### config.mk
export PLATFORM = ihp-sg13g2
export DESIGN_NAME = ll_reader
export DESIGN_NICKNAME = d
export VERILOG_FILES = /design/src/rtl/ll_reader.sv
export SDC_FILE = /design/constraint.sdc
export NUM_CORES = 1
export LEC_CHECK = 0
export BUFFER_PORTS_ARGS = -buffer_cell sg13g2_buf_2
export CORE_MARGIN = 17
export CORE_UTILIZATION = 55
export CTS_BUF_LIST = sg13g2_buf_8
export DETAILED_ROUTE_END_ITERATION = 10
export HOLD_SLACK_MARGIN = 0.15
export PLACE_DENSITY = 0.85
export SLEW_MARGIN = 20
export SYNTH_ARGS = -nofsm -noshare
export SYNTH_HDL_FRONTEND = slang
export SYNTH_SLANG_ARGS = --single-unit
### constraint.sdc
create_clock -name clk -period 0.9 [get_ports clk]
set_input_delay 0.09 -clock clk [delete_from_list [all_inputs] [get_ports clk]]
set_output_delay 0.09 -clock clk [all_outputs]
set_load 0.01 [all_outputs]
### src/rtl/ll_reader.sv
// Dequeue engine for the shared-memory linked-list manager: arbitrates over non-empty lists, pops one, reads its head word.
// Optional build macro LL_READER_STRICT_PRIO_EN selects fixed lowest-index priority instead of round-robin.
module ll_reader #(
    parameter int NUM_ELEMS  = 4,
    parameter int NUM_LISTS  = 2,
    parameter int DATA_WIDTH = 8,
    parameter int PTR_WIDTH  = $clog2(NUM_ELEMS),
    parameter int LIST_WIDTH = $clog2(NUM_LISTS)
) (
    input  logic                           clk,
    input  logic                           rst_n,
    input  logic [NUM_LISTS-1:0]           empty,
    input  logic [NUM_LISTS*PTR_WIDTH-1:0] head,
    output logic [NUM_LISTS-1:0]           pop,
    output logic                           rd_en,
    output logic [PTR_WIDTH-1:0]           rd_addr,
    input  logic [DATA_WIDTH-1:0]          rd_data,
    output logic                           out_valid,
    input  logic                           out_ready,
    output logic [DATA_WIDTH-1:0]          out_data,
    output logic [LIST_WIDTH-1:0]          out_list
);

    logic [PTR_WIDTH-1:0]  w_head [NUM_LISTS];
    logic [NUM_LISTS-1:0]  w_req;
    logic [LIST_WIDTH-1:0] w_rr_ptr;
    logic [LIST_WIDTH-1:0] w_cand;
    logic [LIST_WIDTH-1:0] w_grant;
    logic                  w_found;
    logic                  w_fire;
    logic [2:0]            w_occ_sum;
    logic                  w_issue;

    logic [1:0]            r_occ;
    logic                  r_inflight;
    logic [LIST_WIDTH-1:0] r_inflight_list;
    logic                  r_wr_idx;
    logic                  r_rd_idx;
    logic [DATA_WIDTH-1:0] r_fifo_data [2];
    logic [LIST_WIDTH-1:0] r_fifo_list [2];

    genvar gi;
    generate
        for (gi = 0; gi < NUM_LISTS; gi++) begin : g_head
            assign w_head[gi] = head[PTR_WIDTH*gi +: PTR_WIDTH];
        end
    endgenerate

    assign w_req = ~empty;

`ifdef LL_READER_STRICT_PRIO_EN
    // Scanning from 0 every cycle gives fixed lowest-index priority.
    assign w_rr_ptr = '0;
`else
    logic [LIST_WIDTH-1:0] r_rr_ptr;

    always_ff @(posedge clk or negedge rst_n) begin
        if (!rst_n) begin
            r_rr_ptr <= '0;
        end else if (w_issue) begin
            r_rr_ptr <= (w_grant == LIST_WIDTH'(NUM_LISTS-1)) ? '0 : w_grant + 1'b1;
        end
    end

    assign w_rr_ptr = r_rr_ptr;
`endif

    // Circular scan starting at w_rr_ptr; the first requesting list wins.
    always_comb begin
        w_found = 1'b0;
        w_grant = '0;
        w_cand  = w_rr_ptr;
        for (int i = 0; i < NUM_LISTS; i++) begin
            if (!w_found && w_req[w_cand]) begin
                w_found = 1'b1;
                w_grant = w_cand;
            end
            w_cand = (w_cand == LIST_WIDTH'(NUM_LISTS-1)) ? '0 : w_cand + 1'b1;
        end
    end

    assign out_valid = (r_occ != 2'd0);
    assign w_fire    = out_valid & out_ready;
    assign w_occ_sum = {1'b0, r_occ} + {2'b00, r_inflight};
    // rst_n gating keeps the pop request quiet while the list manager is also held in reset.
    assign w_issue   = rst_n & w_found & ((w_occ_sum < 3'd2) | w_fire);

    always_comb begin
        pop     = '0;
        rd_addr = '0;
        if (w_issue) begin
            pop[w_grant] = 1'b1;
            rd_addr      = w_head[w_grant];
        end
    end

    assign rd_en = |pop;

    always_ff @(posedge clk or negedge rst_n) begin
        if (!rst_n) begin
            r_inflight      <= 1'b0;
            r_inflight_list <= '0;
        end else begin
            r_inflight <= w_issue;
            if (w_issue) begin
                r_inflight_list <= w_grant;
            end
        end
    end

    // The read return lands in the FIFO the cycle after the pop.
    always_ff @(posedge clk or negedge rst_n) begin
        if (!rst_n) begin
            r_occ    <= 2'd0;
            r_wr_idx <= 1'b0;
            r_rd_idx <= 1'b0;
            for (int i = 0; i < 2; i++) begin
                r_fifo_data[i] <= '0;
                r_fifo_list[i] <= '0;
            end
        end else begin
            if (r_inflight) begin
                r_fifo_data[r_wr_idx] <= rd_data;
                r_fifo_list[r_wr_idx] <= r_inflight_list;
                r_wr_idx              <= ~r_wr_idx;
            end
            if (w_fire) begin
                r_rd_idx <= ~r_rd_idx;
            end
            r_occ <= r_occ + {1'b0, r_inflight} - {1'b0, w_fire};
        end
    end

    assign out_data = r_fifo_data[r_rd_idx];
    assign out_list = r_fifo_list[r_rd_idx];

endmodule

# --- After elaboration in Yosys (flattened, before gate mapping) ---
# Cells that the tools add are included.
word_totals:
  input_bits: 17
  regBits: 25
  elab_cells: 69
  out_inout_bits: 15
op_classes:
  order_cmp: 9
  reduce_logical: 6
  n_bitwise: 10
  n_mux: 29
  n_addsub: 5
op_table:
  columns: ["op", "n"]
  rows:
  - ["$mux 8", 4]
  - ["$bwmux 16", 1]
  - ["$mux 1", 15]
  - ["$mux 2", 5]
  - ["$demux 8 s1", 1]
  - ["$ge 2x2->1 const B", 3]
  - ["$lt 1x2->1 const B", 3]
  - ["$not 1->2", 3]
  - ["$add 2x1->3", 1]
  - ["$and 1x1->1", 3]
  - ["$logic_and 1x1->1", 3]
  - ["$lt 3x2->1 const B", 1]
  - ["$add 1x1->1 const B", 2]
  - ["$add 2x1->2", 1]
  - ["$bwmux 2", 1]
  - ["$demux 1 s1", 2]
  - ["$lt 2x1->1 const B", 1]
  - ["$not 1->1", 2]
  - ["$not 2->2", 1]
  - ["$reduce_bool 2->1", 1]
  - ["$reduce_or 2->1", 1]
  - ["$sub 2x1->2", 1]
  - ["$ge 1x1->1 const B", 1]
  - ["$logic_not 1->1", 1]
  - ["$or 1x1->1", 1]

# --- Depth between registers and ports, before layout ---
# Gate-level depths: netlist of run 1.
depth:
  word_depth: 13
  depth_mapped: 5
  ltp_nobuf: 3

# --- Worst setup path before layout of run 1 ---
# Ideal clock, no wire load.
synth_path:
  kind: "reg2reg"
  start: "register r_inflight"
  end: "register r_fifo_list[1] in the netlist's numbering"
  n_path_buf: 2
  synth_period_minus_slack_ns: 0.722
  stages_incl_launch_ff: 5
  required_ns: 0.778
  arrival_time_ns: 0.600
  slack_ns: 0.178
  setup_time_ns: 0.122
  cell_sequence: "dfrbpq_1 -> buf_8 -> nor2b_2 -> buf_8 -> mux2_1"
synth_lines:
  columns: ["item", "line", "text"]
  rows:
  - ["start, declared", "35", "logic r_inflight;"]
  - ["start signal, assigned", "104", "r_inflight <= w_issue;"]
  - ["end signal, assigned by index", "124", "r_fifo_list[r_wr_idx] <= r_inflight_list;"]
  - ["end, declared", "40", "logic [LIST_WIDTH-1:0] r_fifo_list [2];"]

# --- Final worst setup path of run 1 ---
layout_path:
  start: "register r_inflight"
  end: "output port rd_addr[0]"
layout_between:
  elab_chain_cells: 5
layout_lines:
  columns: ["item", "line", "text"]
  rows:
  - ["$add 2x1->3", "84", "assign w_occ_sum = {1'b0, r_occ} + {2'b00, r_inflight};"]
  - ["$lt 3x2->1", "86", "assign w_issue = rst_n & w_found & ((w_occ_sum < 3'd2) | w_fire);"]
  - ["$or 1x1->1", "86", null]
  - ["$and 1x1->1", "86", null]
  - ["$mux 2", "91", "if (w_issue) begin"]
  - ["end, declared", "16", "output logic [PTR_WIDTH-1:0] rd_addr,"]
# Every way passes these cells.

==> out/results.tsv, run 1 <==
stage	metric	value	unit
status	status	finished with violations	
status	violations	setup timing	
grt	antenna_found_initial	0	
timing	drv_fanout	0	
routing	wl_metal2	2172	µm
critical_path	cp_data_arrival_time	840	ps
timing	max_freq	1076	MHz
clock_tree	clock_latency	140	ps
pwr	leakage	82.19	nW
critical_path	path_cells	a21oi_2, o21ai_1, buf_2, a21oi_2, buf_2	
cells_and_area	final_common_cell	buf_2	
timing	rsz0062_at_grt	yes	
routing	vias_per_cell	5.878	
critical_path	cp_max_fo	6	
routing	firstDrtPassIters	4	
grt	overflow	0	
die	start_util	57.92	%
timing	whs	154.3	ps
timing	fin_crit	929.2	ps
die	ioPinCount	32	
critical_path	timing.critical_path.from_type	register	
clock_tree	cts.htree.levels	2	
synth	ys.warnings.count	1	
cells_and_area	antenna_cells	0	
grt	grt_pass1_wl	6206	µm
grt	grt_max_degree	9	
timing	fin_skew	1.147	ps
pwr	swShare	22.76	%
pwr	p_clk_share	15.2	%
synth	ys_seq_area_share	55.60	%
cells_and_area	finalNonFillerCells	164	
timing	slew_violations	0	
flow_run	maxCapViolCount	0	
critical_path	crit_path_end_kind	output port	
routing	route.metal4.wl	189	µm
routing	dr_total_vias	964	
clock_tree	cts_tree	done	
cells_and_area	multi_input_area	903.6	µm²
die	core	3803	µm²
clock_tree	ctsLongestPathBuffers	2	
critical_path	r2r_slack	60	ps
timing	worstMarginPinSlew	149.4	ps
routing	drtIter0Drc	104	
hold_path	min-delay-start	rd_data[1]	
routing	wl	4079	µm
placed_design	io_buffer_count	31	
cells_and_area	fillCellCount	153	
cells_and_area	regArea	1232	µm²
synth	ys_types	22	
timing	tns	-88.89	ps
pwr	p_per_area	1570	nW/µm²
critical_path	reg2reg_depth	4	
clock_tree	clkTransAtPathRegs	30	ps
placed_design	post_dp_cell_area	2502	µm²
pwr	combPwrFrac	31.0	%
critical_path	cp_top_family	compound AO/OA/AOI/OAI gates	
synth	ys.flop_type	dfrbpq_1	
critical_path	crit_cells	5	
critical_path	cp_slowest_cell	dfrbpq_2	
timing	setup_ws	-29.24	ps
hold_path	hp-class	in2reg	
pwr	worst_ir_drop_vdd	10.38	mV
synth	ys_seq_elements	25	
cells_and_area	final_cell_mix	buf_2, mux2_1, dfrbpq_1	
cells_and_area	syn2layout_area_growth	31.63	%
timing	relSlewSlack	94.04	%
grt	grt_pass1_vias	980	
timing	hold_viol_final	0	
timing	setup_violations	4	
synth	syn_nets	117	
critical_path	crit_path_max_incr_delay	220	ps
die	die_w	97.29	µm
clock_tree	clock-sinks	25	
critical_path	crit_end	rd_addr[0]	
placed_design	pre_cts_slack	29.54	ps
die	taps	0	
clock_tree	root_buffer	buf_8	
cells_and_area	finish.utilization	76.24	%
pwr	p_switching	1.036	mW
die	row_count	16	
critical_path	critPathLaunch	r_inflight	
pwr	p_seq_share	53.8	%
placed_design	place_inst	136	
routing	ant_nets	0	
pwr	p_total	4.551	mW
cells_and_area	final_cell_area	2899	µm²
cells_and_area	drive_gt1_share	34.15	%
die	dieArea	9464	µm²
critical_path	reg2reg_from	r_inflight	
placed_design	dp.final_hpwl	2919	µm
routing	wl_metal3	1717	µm
die	die_h	97.29	µm
synth	syn_inst	100	
pwr	power.internal	3.515	mW
cells_and_area	nets	180	
critical_path	r2r_end	r_fifo_data[15]	
grt	grt.total_usage	6.223	%
synth	synth_area	2203	µm²
placed_design	place_congestion	0.5663	
routing	drc	0	
clock_tree	numCtsBuffers	5	
critical_path	worstPathRequired	810	ps
timing	period_share	103.2	%
critical_path	path_class	reg2out	
routing	routedWlPerCell	24.87	µm
synth	synth_area_per_cell	22.03	µm²
critical_path	crit_buf_inv	2	
-- how the worst min path moves through the flow --
stage                endpoint  cells after the start
2_1_floorplan  r_fifo_data[0]                      0
3_3_place_gp   r_fifo_list[0]                      2
3_5_place_dp         r_wr_idx                      1
4_1_cts        r_fifo_data[9]                      2
5_1_grt        r_fifo_data[9]                      2
6_report       r_fifo_data[9]                      2
-- per-layer routing --
layer,up-vias,share of wire (%),track usage [%]
Metal2,433,53,17.08
Metal1,492,-,-
Metal3,39,42,8.903
Metal4,0,4.6,0
Metal5,-,0,0
-- cell usage after synthesis (all sizes together), types with 3 or more instances --
cell	count	area (µm²)
nor2b	7	67.13
a21oi	5	50.80
nand2	3	21.77
dfrbpq	25	1225
inv	5	27.22
buf	4	70.76
mux2	26	471.7
nor2	3	21.77
o21ai	5	45.36
nand3b	4	50.80
-- worst reg2reg max path: cells and delay by family (launching register included) --
family	cells	stage delay (ps)
multiplexers	1	160
buffers and inverters	2	200
AND/OR/NAND/NOR	1	140
flip-flops	1	220
-- area by class of cell --
class                   instances  share of cell area, %
clock buffers                   5                  4.068
clock inverters                 3                 0.5632
inverters                       5                 0.9387
multi-input cells              66                  31.16
flip-flops and latches         25                  42.49
repair buffers                 60                  20.78
-- registers in the layout, indices dropped and copies added, names as in the netlist --
register	count
r_fifo_data	16
r_fifo_list	2
r_occ	2
r_inflight	1
r_inflight_list	1
r_rd_idx	1
r_rr_ptr	1
r_wr_idx	1
-- power by group through the flow --
stage                     logic (mW)  registers (mW)  clock network [mW]
after global placement          1.25            2.43                   0
after detailed placement        1.29            2.45                   0
after floorplan                0.904            2.36                   0
final                           1.41            2.45               0.694
after CTS                       1.33            2.45               0.699
after global routing            1.53            2.49               0.746
-- cells by family after synthesis --
kind of cell              Yosys count  share of synthesized area [%]
AOI/OAI and AO/OA                  14                          6.669
xor gates and xnor gates            3                          1.977
buffers and inverters               9                          4.448
DFF                                25                          55.60
muxes                              26                          21.42
and+or+nand+nor                    23                          9.885
-- timing repair --
| action | in CTS | in global routing |
|---|---|---|
| endpoints found under the hold margin | 10 | 0 |
| setup buffers | 2 | 9 |
| resized for setup | 4 | 7 |
| pin swaps | 3 | 5 |
| setup endpoints to repair | 5 | 13 |
| hold buffers | 9 | 0 |
(Power assumes the default switching activity.)
==> run 2, diff against run 1 <==
==> constraint.sdc (replaced) <==
create_clock -name clk -period 1.1 [get_ports clk]
set_input_delay 0.11 -clock clk [delete_from_list [all_inputs] [get_ports clk]]
set_output_delay 0.11 -clock clk [all_outputs]
set_load 0.01 [all_outputs]
==> run 2 against run 1 <==
  * The run now ends clean
  * Design area fell by 9.9%
  * Cell count fell by 13%
  * Critical path type unchanged
  * Largest power group unchanged
  * Clock-buffer cell count did not move
==> out/results.tsv, run 2 (synthesis results as in run 1) <==
stage	metric	value	unit
clock_tree	numCtsBuffers	5	
critical_path	cp_max_fo	8	
die	start_util	57.92	%
cells_and_area	reg_top3	r_fifo_data: 16 flops, r_fifo_list: 2 flops, r_occ: 2 flops	
grt	grt.total_usage	5.964	%
die	die_w	97.29	µm
timing	max_freq	977.7	MHz
die	dieArea	9464	µm²
die	core	3803	µm²
hold_path	hp-class	in2reg	
routing	dr_total_vias	851	
routing	wl	3793	µm
pwr	leakage	91.00	nW
critical_path	timing.critical_path.from_type	register	
critical_path	cp_data_arrival_time	910	ps
cells_and_area	largest_reg_flops	16	
die	die_h	97.29	µm
cells_and_area	syn2layout_area_growth	18.53	%
placed_design	pre_cts_slack	193.1	ps
clock_tree	clock_latency	140	ps
pwr	p_total	3.591	mW
critical_path	worstPathRequired	990	ps
pwr	worst_ir_drop_vdd	9.186	mV
timing	setup_violations	0	
timing	drv_fanout	0	
timing	tns	0	ps
timing	worstMarginPinSlew	218.6	ps
cells_and_area	final_common_cell	buf_2	
critical_path	crit_path_end_kind	output port	
cells_and_area	antenna_cells	0	
grt	overflow	0	
routing	vias_per_cell	5.951	
die	taps	0	
clock_tree	ctsLongestPathBuffers	2	
timing	relSlewSlack	91.28	%
timing	period_share	92.98	%
clock_tree	cts_tree	done	
cells_and_area	regMostFlops	r_fifo_data	
timing	setup_ws	77.24	ps
clock_tree	root_buffer	buf_8	
timing	whs	165.6	ps
clock_tree	clkTransAtPathRegs	30	ps
timing	fin_skew	3.086	ps
routing	drtIter0Drc	48	
critical_path	path_class	reg2out	
clock_tree	cts.htree.levels	2	
cells_and_area	finalNonFillerCells	143	
timing	fin_crit	1023	ps
timing	slew_violations	0	
flow_run	maxCapViolCount	0	
timing	hold_viol_final	0	
critical_path	reg2reg_depth	3	
grt	grt_max_degree	9	
cells_and_area	drive_gt1_share	29.37	%
timing	rsz0062_at_grt	no	
cells_and_area	nets	159	
grt	grt_pass1_vias	882	
routing	firstDrtPassIters	4	
status	status	finished clean	
grt	antenna_found_initial	0	
placed_design	dp.final_hpwl	2999	µm
placed_design	post_dp_cell_area	2468	µm²
grt	grt_pass1_wl	5925	µm
cells_and_area	final_cell_area	2611	µm²
hold_path	min_path_cells	2	
cells_and_area	fillCellCount	185	
cells_and_area	finish.utilization	68.65	%
cells_and_area	final_cell_mix	buf_2, mux2_1, dfrbpq_1	
pwr	p_per_area	1375	nW/µm²
placed_design	io_buffer_count	31	
placed_design	place_congestion	0.5676	
die	row_count	16	
clock_tree	clock-sinks	25	
routing	routedWlPerCell	26.52	µm
placed_design	place_inst	134	
die	ioPinCount	32	
routing	drc	0	
routing	ant_nets	0	
[run 2: layout make-up]
type	instances	area [µm²]	area share, %
Sequential cell	25	1225	46.91
Multi-Input combinational cell	66	880.0	33.70
Timing Repair Buffer	39	344.7	13.20
Clock buffer	5	117.9	4.517
Inverter	5	27.22	1.042
Clock inverter	3	16.33	0.6254
[run 2: path summary, 6_finish.rpt]
| kind | slack [ps] | startpoint | to |
|---|---|---|---|
| worst max-delay path | 80 | r_inflight | rd_en |
| worst min-delay path | 170 | rd_data[1] | r_fifo_data[1] |
| worst min register to register | 290 | r_fifo_list[0] | r_fifo_list[0] |
| max in group asynchronous | 640 | rst_n | r_fifo_data[14] |
| min in group asynchronous | 330 | rst_n | r_occ[0] |
| worst max register to register | 190 | r_inflight | r_fifo_data[15] |
[run 2: critical path: stages (launching register included)]
cell	delay, ps
dfrbpq_1	240
a21oi_2	140
o21ai_1	90
buf_2	100
a21oi_1	90
buf_2	110
[run 2: power breakdown]
part           switching, mW  internal, mW
Combinational          0.391         0.626
Clock                  0.220         0.344
Sequential             0.198          1.81
[run 2: repair_timing]
item,CTS,global route
setup endpoints to repair,0,1
gates resized for setup,0,0
hold endpoints to repair,0,0
setup buffers,0,1
hold buffers,0,0
[run 2: layer usage]
layer	routed length, µm	share of wire, %	vias up	GRT usage [%]
Metal3	1633	43	10	8.825
Metal5	0	0	-	0
Metal4	28	0.74	0	0
Metal2	2131	56	388	15.97
Metal1	-	-	453	-
==> run 3, diff against run 2 <==
==> constraint.sdc (replaced) <==
create_clock -name clk -period 1.1 [get_ports clk]
set_input_delay 0.055 -clock clk [delete_from_list [all_inputs] [get_ports clk]]
set_output_delay 0.055 -clock clk [all_outputs]
set_load 0.01 [all_outputs]
==> run 3 against run 2 <==
  * Clock power hardly changed
  * Die area stayed put
  * Worst hold slack worse by 8.6 ps
  * Cell count is 7.0% higher
  * Flip-flop and latch count stayed put
  * Largest power group unchanged
  * Global-route usage is 0.47 points higher
  * Combinational power hardly changed
  * Largest cell class unchanged
  * Clock skew is 2.4 ps lower
==> out/results.tsv, run 3 (synthesis results as in run 1) <==
stage	metric	value	unit
cells_and_area	syn2layout_area_growth	25.86	%
status	status	finished clean	
timing	max_freq	1015	MHz
timing	hold_viol_final	0	
die	core	3803	µm²
hold_path	hp-class	in2reg	
clock_tree	clock-sinks	25	
timing	setup_ws	114.9	ps
clock_tree	clock_latency	140	ps
cells_and_area	regMostFlops	r_fifo_data	
routing	wl	3895	µm
flow_run	maxCapViolCount	0	
grt	antenna_found_initial	0	
critical_path	timing.critical_path.from_type	register	
die	row_count	16	
cells_and_area	final_cell_mix	buf_2, mux2_1, dfrbpq_1	
timing	fin_crit	985.1	ps
die	dieArea	9464	µm²
routing	routedWlPerCell	25.46	µm
timing	fin_skew	0.7235	ps
routing	ant_nets	0	
grt	grt_pass1_wl	6343	µm
critical_path	worstPathRequired	1040	ps
die	taps	0	
timing	setup_violations	0	
clock_tree	ctsLongestPathBuffers	2	
cells_and_area	largest_reg_flops	16	
placed_design	place_congestion	0.5833	
routing	firstDrtPassIters	4	
critical_path	reg2reg_from	r_inflight	
routing	drc	0	
clock_tree	numCtsBuffers	5	
die	start_util	57.92	%
grt	grt.total_usage	6.437	%
critical_path	path_class	reg2out	
placed_design	dp.final_hpwl	2956	µm
critical_path	cp_data_arrival_time	930	ps
clock_tree	cts.htree.levels	2	
grt	grt_pass1_vias	991	
grt	overflow	0	
placed_design	io_buffer_count	31	
clock_tree	clkTransAtPathRegs	30	ps
cells_and_area	drive_gt1_share	26.80	%
pwr	p_per_area	1303	nW/µm²
routing	vias_per_cell	5.869	
placed_design	pre_cts_slack	191.8	ps
cells_and_area	nets	169	
clock_tree	cts_tree	done	
timing	relSlewSlack	91.37	%
pwr	worst_ir_drop_vdd	6.103	mV
clock_tree	post_cts_resized	0	
timing	period_share	89.55	%
critical_path	cp_max_fo	8	
critical_path	crit_path_end_kind	output port	
timing	tns	0	ps
timing	slew_violations	0	
timing	worstMarginPinSlew	216.4	ps
timing	rsz0062_at_grt	no	
grt	grt_max_degree	9	
pwr	p_total	3.612	mW
die	die_w	97.29	µm
cells_and_area	final_common_cell	buf_2	
hold_path	min-delay-start	out_ready	
routing	dr_total_vias	898	
pwr	leakage	91.37	nW
routing	drtIter0Drc	50	
timing	drv_fanout	0	
die	die_h	97.29	µm
cells_and_area	finish.utilization	72.90	%
clock_tree	root_buffer	buf_8	
cells_and_area	reg_top3	r_fifo_data: 16 flops, r_fifo_list: 2 flops, r_occ: 2 flops	
critical_path	critPathLaunch	r_inflight	
die	ioPinCount	32	
cells_and_area	antenna_cells	0	
## run 3: cell count changes in the layout (fill, tap and decap cells not counted), sizes merged
cell,previous run,this run
dlygate4sd3,0,10
## run 3: worst max-delay path: stages, from the launching register on
cell      delay [ps]
dfrbpq_1         280
a21oi_2          120
o21ai_1          190
a21oi_1           90
buf_2            100
## run 3: through the flow
stage	cells	hold WS, ps	area (µm²)
floorplan	100	152.0	2203
global placement	135	252.2	2475
detailed placement	135	255.1	2475
CTS	153	157.6	2772
global route	153	175.0	2772
finish	153	157.0	2772
## run 3: per-layer routing
metal   wire, µm  GRT usage, %  up-vias
Metal1         -             -      477
Metal4       153        0.8962        0
Metal5         0             0        -
Metal2      2086         16.08      395
Metal3      1655         9.723       26
## run 3: area by class of cell
cell class                      instances  area (µm²)
Inverter                                5       27.22
Timing Repair Buffer                   49       506.2
Clock buffer                            5       117.9
Sequential cell                        25        1225
Clock inverter                          3       16.33
Fill cell                             146        1031
Multi-Input combinational cell         66       880.0
## run 3: power by group
group	internal, mW	switching (mW)	total (mW)
Sequential	1.81	0.202	2.02
Combinational	0.642	0.391	1.03
Clock	0.344	0.221	0.565
## run 3: worst paths after layout
| check | to | slack [ps] | depth (start not counted) |
|---|---|---|---|
| worst max-delay path | rd_en | 110 | 4 |
| worst min-delay path | r_rd_idx | 160 | 3 |
| worst max register to register | r_fifo_data[9] | 180 | 3 |
| worst min register to register | r_wr_idx | 300 | 1 |
| max in group asynchronous | r_fifo_data[13] | 550 | 3 |
| min in group asynchronous | r_fifo_data[0] | 330 | 2 |
## run 3: what timing repair did
action                     in CTS  in global routing
hold endpoints to repair       17                  0
setup endpoints to repair       0                  0
setup buffers                   0                  0
hold buffers                   10                  0
